### src/rtl/serial_alu_unit.sv
// serial_alu_unit: digit-serial ALU with valid/ready request and result handshakes
module serial_alu_unit #(
  parameter int WIDTH = 32,
  parameter int DIGIT = 4
) (
  input  logic             clk,
  input  logic             rst_n,
  input  logic             In_Valid,
  output logic             In_Ready,
  input  logic [3:0]       Operation,
  input  logic [WIDTH-1:0] A,
  input  logic [WIDTH-1:0] B,
  output logic             Out_Valid,
  input  logic             Out_Ready,
  output logic [WIDTH-1:0] Result,
  output logic             Zero,
  output logic             Bad_Op
);
  localparam int N  = WIDTH / DIGIT;
  localparam int CW = N > 1 ? $clog2(N) : 1;
  typedef enum logic [1:0] {IDLE, EXEC, DONE} state_t;
  state_t state, state_n;
  logic [3:0]       op_q;
  logic [WIDTH-1:0] a_q, b_q, acc, acc_n, fin;
  logic [CW-1:0]    cnt;
  logic             carry, last, s, v;
  logic             is_and, is_or, is_add, is_sub, is_slt, is_nor, bad;
  logic [DIGIT-1:0] ad, bd, dig;
  logic [DIGIT:0]   sum;
  assign is_and = op_q == 4'b0000;
  assign is_or  = op_q == 4'b0001;
  assign is_add = op_q == 4'b0010;
  assign is_sub = op_q == 4'b0110;
  assign is_slt = op_q == 4'b0111;
  assign is_nor = op_q == 4'b1100;
  assign bad    = !(is_and | is_or | is_add | is_sub | is_slt | is_nor);
  assign last   = cnt == CW'(N - 1);
  // Subtraction is A + ~B with carry-in seeded to 1 at accept time.
  assign ad  = a_q[cnt*DIGIT +: DIGIT];
  assign bd  = b_q[cnt*DIGIT +: DIGIT] ^ {DIGIT{is_sub | is_slt}};
  assign sum = {1'b0, ad} + {1'b0, bd} + {{DIGIT{1'b0}}, carry};
  assign dig = is_and ? ad & bd : is_or ? ad | bd : is_nor ? ~(ad | bd) : sum[DIGIT-1:0];
  always_comb begin
    acc_n = acc;
    acc_n[cnt*DIGIT +: DIGIT] = dig;
  end
  assign s   = acc_n[WIDTH-1];
  assign v   = (a_q[WIDTH-1] != b_q[WIDTH-1]) & (s != a_q[WIDTH-1]);
  assign fin = is_slt ? WIDTH'(s ^ v) : acc_n;
  always_ff @(posedge clk or negedge rst_n)
    if (!rst_n) state <= IDLE;
    else        state <= state_n;
  always_comb begin
    state_n = state;
    case (state)
      IDLE:    state_n = In_Valid ? EXEC : IDLE;
      EXEC:    state_n = last ? DONE : EXEC;
      DONE:    state_n = Out_Ready ? IDLE : DONE;
      default: state_n = IDLE;
    endcase
  end
  always_comb begin
    In_Ready  = state == IDLE;
    Out_Valid = state == DONE;
  end
  always_ff @(posedge clk or negedge rst_n) begin
    if (!rst_n) begin
      op_q   <= '0;
      a_q    <= '0;
      b_q    <= '0;
      acc    <= '0;
      cnt    <= '0;
      carry  <= 1'b0;
      Result <= '0;
      Zero   <= 1'b0;
      Bad_Op <= 1'b0;
    end else if (state == IDLE && In_Valid) begin
      op_q  <= Operation;
      a_q   <= A;
      b_q   <= B;
      acc   <= '0;
      cnt   <= '0;
      carry <= Operation == 4'b0110 || Operation == 4'b0111;
    end else if (state == EXEC) begin
      acc   <= acc_n;
      carry <= sum[DIGIT];
      cnt   <= cnt + 1'b1;
      if (last) begin
        Result <= fin;
        Zero   <= fin == '0;
        Bad_Op <= bad;
      end
    end
  end
endmodule

### config.mk
export PLATFORM = asap7
export DESIGN_NAME = serial_alu_unit
export DESIGN_NICKNAME = d
export VERILOG_FILES = /design/src/rtl/serial_alu_unit.sv
export SDC_FILE = /design/constraint.sdc
export NUM_CORES = 1
export LEC_CHECK = 0
export BUFFER_PORTS_ARGS = -buffer_cell BUFx3_ASAP7_75t_R
export CORE_MARGIN = 3
export CORE_UTILIZATION = 59
export CORNER = TC
export CTS_BUF_LIST = BUFx16f_ASAP7_75t_R
export DETAILED_ROUTE_END_ITERATION = 10
export GPL_TIMING_DRIVEN = 1
export PLACE_DENSITY = 0.82
export SLEW_MARGIN = 20
export SYNTH_ARGS = -nofsm -noshare
export SYNTH_HDL_FRONTEND = slang
export SYNTH_SLANG_ARGS = --single-unit
### constraint.sdc
# times in ps, capacitances in fF
create_clock -name clk -period 860 [get_ports clk]
set_clock_uncertainty 15 [all_clocks]
set_input_delay 86 -clock clk [delete_from_list [all_inputs] [get_ports clk]]
set_output_delay 86 -clock clk [all_outputs]
set_load 0.5 [all_outputs]
Word-level counts from Yosys, hierarchy flattened

Cells that the tools add are included.

Add/sub/neg operators: 4
Equal/unequal tests: 12
Shift operators: 4
Mux-type cells: 15
Bitwise logic cells: 13
Reduce and logical (&&, ||, !) cells: 8

Operators with widths:

| kind                                                  | count |
|---|---|
| 2-to-1 mux 32 bit                                     | 3 |
| variable part select 32 x 6 -> 4 bit                  | 2 |
| negation 5 -> 34 bit                                  | 1 |
| variable shift 4 x 34 -> 32 bit, first input constant | 1 |
| variable part select 4 x 34 -> 32 bit                 | 1 |
| bitwise mux 32 bit                                    | 1 |
| zero test 32 bit                                      | 1 |
| equality test 4 x 3 -> 1 bit, second input constant   | 4 |
| 2-to-1 mux 4 bit                                      | 3 |
| 2-to-1 mux 3 bit                                      | 2 |
| bitwise OR 1 bit                                      | 6 |
| case mux 2 bit (3 select lines)                       | 1 |
| adder 4 x 4 -> 5 bit                                  | 1 |
| adder 5 x 1 -> 5 bit                                  | 1 |
| bitwise AND 4 bit                                     | 1 |
| equality test 4 x 1 -> 1 bit, second input constant   | 1 |
| equality test 4 x 2 -> 1 bit, second input constant   | 1 |
| equality test 4 bit, second input constant            | 1 |
| zero test 4 bit                                       | 1 |
| 2-to-1 mux 2 bit                                      | 2 |
| NOT 4 bit                                             | 1 |
| bitwise OR 4 bit                                      | 1 |
| bitwise XOR 4 bit                                     | 1 |
| adder 3 x 1 -> 3 bit, second input constant           | 1 |
| other kinds (14)                                      | 17 |

Flip-flop bits (word level): 140
Bits of input ports: 72
Word-level logic and storage cells: 66

Logic depth before layout (Yosys ltp)

Depth after elaboration: 15
Depth in mapped cells: 20

Least setup slack after synthesis

Ideal clock, no wire load.

Path type: flip-flop to flip-flop
Start point: reg cnt[1]
End point: reg Zero
Setup time: 21.5 ps
Arrival: 630.9 ps
Setup slack: 192.7 ps
Cell stages (with the launch flop): 20
Clock period less this slack: 667.3 ps
Cells stage by stage: DFFASRHQNx1 -> BUFx12f -> BUFx12f -> AND3x1 -> AO222x2 -> OR3x1 -> NAND2x1 -> FAx1 -> INVx1 -> FAx1 -> OA21x2 -> OA211x2 -> NOR2x1 -> OA21x2 -> OR4x1 -> AOI22x1 -> AND5x2 -> AO31x2 -> AND5x1 -> AO32x2

Longest elaborated chain between the ends: 14
Elaborated cells between the ends (all ways): 22

Ends and longest elaborated chain:

| element                                                  | line   | RTL |
|---|---|---|
| start, declared                                          | 25     | `logic [CW-1:0] cnt;` |
| start signal, assigned                                   | 87     | `cnt <= cnt + 1'b1;` |
| variable part select 32 x 6 -> 4 bit                     | 40     | `assign bd = b_q[cnt*DIGIT +: DIGIT] ^ {DIGIT{is_sub \| is_slt}};` |
| bitwise XOR 4 bit                                        | 40     |  |
| adder 4 x 4 -> 5 bit or bitwise OR 4 bit (tied branches) | 41, 42 |  |
| adder 5 x 1 -> 5 bit or NOT 4 bit (tied branches)        | 41, 42 |  |
| 2-to-1 mux 4 bit (3 in series)                           | 42     | `assign dig = is_and ? ad & bd : is_or ? ad \| bd : is_nor ? ~(ad \| bd) : sum[DIGIT-1:0];` |
| variable part select 4 x 34 -> 32 bit                    | 45     | `acc_n[cnt*DIGIT +: DIGIT] = dig;` |
| bitwise mux 32 bit                                       | 45     |  |
| inequality test 1 bit                                    | 48     | `assign v = (a_q[WIDTH-1] != b_q[WIDTH-1]) & (s != a_q[WIDTH-1]);` |
| bitwise AND 1 bit                                        | 48     |  |
| bitwise XOR 1 bit                                        | 49     | `assign fin = is_slt ? WIDTH'(s ^ v) : acc_n;` |
| 2-to-1 mux 32 bit                                        | 49     |  |
| zero test 32 bit                                         | 90     | `Zero <= fin == '0;` |
| end signal, assigned                                     | 75     | `Zero <= 1'b0;` |
| end signal, assigned                                     | 90     |  |
| end, declared                                            | 16     | `output logic Zero,` |

Parallel ways exist; a longest one is shown, timed or not.
A chain may end at the register's enable or synchronous reset.

Worst setup path after layout

Start point: reg cnt[2]
End point: reg Zero

The elaborated chain is that of the path after synthesis.

==> results by group <==
Status
  – Result of the run: finished, final reports clean

Route
  – Post-detailed-route wirelength per cell: 2.43 um
  – Violation count after the first detailed-routing iteration: 349
  – Antenna violation net count after detailed routing: 0
  – Vias/cell: around 7.6
  – Vias: 8528
  – DRC errors left: 0
  – First-pass DRT Iterations: 4
  – Final WL: between 2000 and 3000 um

Cells and area
  – Proportion of layout cells with a drive suffix above 1: 0.250
  – Area added between synthesis and finish: 19.6%
  – Diode insertion count for antenna repair: 0
  – Final design utilization: 0.726
  – Number of nets in the layout: approximately 1100
  – Commonest cells after routing, fill and taps aside: DFFASRHQNx1_ASAP7_75t_R (140), TIEHIx1_ASAP7_75t_R (140), AO21x1_ASAP7_75t_R (123)

Worst setup path
  – Internal reg-to-reg setup slack: roughly 86 ps
  – Arr. time, crit path: roughly 800 ps
  – R2R Path Start: cnt[2]
  – WS Path Type: reg -> reg
  – Worst Path Required: a little under 900 ps
  – Largest fanout on the critical path: 24
  – Worst r2r path cells: 18
  – Terminus of the critical flop-to-flop path: Zero
  – Critical-path top delay cell: DFFASRHQNx1_ASAP7_75t_R
  – Critical path cell sequence: INVx3, AND2x2, AO221x1, OR3x1, NAND2x1, FAx1, INVx1, FAx1, AO21x1, OA211x2, NOR2x1, OA21x2, NOR3x1, AO21x1, AND5x2, AO31x2, AND5x1, AO32x2
  – Delay of the slowest cell on the worst path: between 100 and 150 ps
  – Kind of end point of the critical path: register
  – Kind of start point of the critical path: register

Clock tree
  – Max clock buf depth: 2
  – Number of levels in the clock H-tree: 4
  – Number of setup buffers added after CTS: 0
  – TritonCTS clock tree: done
  – CTS buffer count: 17
  – Post-cts gate resize count: 0
  – Insertion delay of the later-clocked pin in the worst-skew pair: 61 ps
  – Clock Sinks: between 100 and 150
  – Number of hold buffers added after cts: 0
  – CTS clock-pin slew for the worst setup and hold paths: roughly 12 ps
  – CTS Root Cell: BUFx16f_ASAP7_75t_R

Die
  – Number of placed I/O pins: between 100 and 150
  – Core Area: about 190 um2
  – Die outline width: 19.8 um
  – Initial standard-cell utilization of the core: 0.606
  – Row count: 50
  – Total die area: 394 um2
  – Vertical die dimension: 19.8 um

Synth
  – Count of different cell masters after synthesis: 45
  – Yosys top cell area share: 0.469
  – Dominant cells by area after synthesis: DFFASRHQNx1_ASAP7_75t_R (47%), AO21x1_ASAP7_75t_R (9.5%), AND2x2_ASAP7_75t_R (5.2%)
  – Share of the synthesized area in compound gates (AO/OA/AOI/OAI): 0.241
  – Synth Register Bits: 140
  – Xor/xnor share of the synthesized area: 0.00283
  – Proportion of synthesized chip area in sequential cells: 0.469
  – Flip-flop cell with the highest count after synthesis: DFFASRHQNx1_ASAP7_75t_R
  – Synthesized-area fraction occupied by adder cells: 0.00477
  – Number of synthesis warnings: 1
  – Post-synthesis simple-gate area fraction: 0.208
  – Asr flop ratio synth: 1.00
  – Area of the mapped netlist: about 110 um2
  – Synth area leader: DFFASRHQNx1_ASAP7_75t_R
  – Syn avg cell area: 0.143 um2
  – Post-synthesis instance total: between 700 and 800
  – Largest family of logic cells by synthesized area: compound AO/OA/AOI/OAI gates

STA
  – Slew Limit Fails: 0
  – Number of hold violations in the final report: 0
  – Share of the cycle needed by the critical path after routing: 0.900
  – Setup total negative slack: 0 ps
  – Final Critical Period: 774 ps
  – Maximum clock rate: 1290 MHz
  – Transition time at the pin with the least slew margin: 218 ps
  – Worst-case headroom to the max-slew limit: 0.319
  – Final setup violation count: 0
  – Unrepaired setup endpoints after global routing: false

Global routing
  – Pin count of the biggest net entering global routing: around 120
  – Via count of the first global-routing pass: 7552
  – Congestion Overflow GR: 0
  – Total global-route track usage: 0.0828
  – Global-route wire length before repair: ~4200 um

Pwr
  – Power density relative to cell area: 10400 nW/um2
  – Worst supply voltage drop on vdd: approximately 4700 uV
  – Total leakage power: around 0.09 uW

Place
  – Sum of net half-perimeters after detailed placement: about 2000 um
  – Buffers added on ports: ~110
  – Final RePlAce weighted congestion: 0.591

Worst hold path
  – Class of the most critical hold timing path: in -> async

Flow run
  – Maximum capacitance violations: 0
[critical path: cells and delay by family (launching register included)]
family / cells / cell delay, ps
compound gates: 7 / 229
fa+ha+maj: 2 / 84
buf+inv: 2 / 79
flops: 1 / 106
simple gates: 7 / 230
[registers in the layout, indices dropped and copies added (netlist names)]
register  flops
Result       32
carry         1
a_q          32
b_q          32
state         2
Bad_Op        1
cnt           3
op_q          4
Zero          1
acc          32
[per-stage QoR]
stage / setup slack, ps / cells / instance area [um2] / total power, uW / hold WS [ps]
2_1_floorplan: 193 / 929 / 119 / 1060 / 39.8
3_5_place_dp: 101 / 1092 / 128 / 1170 / 42.0
4_1_cts: 95.5 / 1124 / 135 / 1400 / 26.7
3_3_place_gp: 115 / 1092 / 128 / 1160 / 41.6
5_1_grt: 67.8 / 1126 / 135 / 1460 / 27.0
6_report: 86.3 / 1126 / 135 / 1410 / 25.5
[where the power goes]
part	internal [uW]	switching [uW]
combinational	363	442
sequential	302	69.5
clock	142	93.4
[synthesized netlist by cell type, types with 5 or more instances]
cell type	number
OAI22x1_ASAP7_75t_R	13
AND4x1_ASAP7_75t_R	5
AND3x1_ASAP7_75t_R	29
AOI21x1_ASAP7_75t_R	7
AND2x2_ASAP7_75t_R	67
OR4x1_ASAP7_75t_R	10
OA211x2_ASAP7_75t_R	13
BUFx2_ASAP7_75t_R	39
AO221x1_ASAP7_75t_R	9
OA21x2_ASAP7_75t_R	11
INVx1_ASAP7_75t_R	84
AO22x1_ASAP7_75t_R	6
OR3x1_ASAP7_75t_R	33
NAND2x1_ASAP7_75t_R	37
AO32x1_ASAP7_75t_R	32
DFFASRHQNx1_ASAP7_75t_R	140
AO21x1_ASAP7_75t_R	123
AOI221x1_ASAP7_75t_R	5
OAI21x1_ASAP7_75t_R	21
NOR2x1_ASAP7_75t_R	63
[cell type report]
cell class	count	area [um2]
Clock buffer	17	5.45
Clock inverter	15	1.43
Fill cell	938	51.2
Inverter	86	3.86
Multi-Input combinational cell	513	51.7
Sequential cell	140	53.1
Tap cell	100	2.92
Tie cell	140	6.12
Timing Repair Buffer	115	10.8
[how the worst max path moves through the flow]
| stage | from | endpoint | slack, ps |
|---|---|---|---|
| CTS | cnt[2] | Zero | 96 |
| global route | cnt[2] | Zero | 68 |
| floorplan | cnt[1] | Zero | 193 |
| detailed placement | cnt[2] | Zero | 101 |
| global placement | cnt[2] | Zero | 115 |
| finish | cnt[2] | Zero | 86 |
[logic make-up after synthesis]
group / after synthesis
other: 1
and+or+nand+nor: 257
AOI/OAI and AO/OA: 251
buffers and inverters: 136
adders and majority gates: 3
DFF: 140
xor gates and xnor gates: 2
[metal layers]
layer	global-route usage	vias up	routed length (um)
M1	-	3046	-
M2	0.181	4591	873
M3	0.152	803	1250
M4	0.0465	88	497
M5	0.0289	0	124
M6	0	0	0
M7	0	-	0
Power figures use the tool's default switching activity.
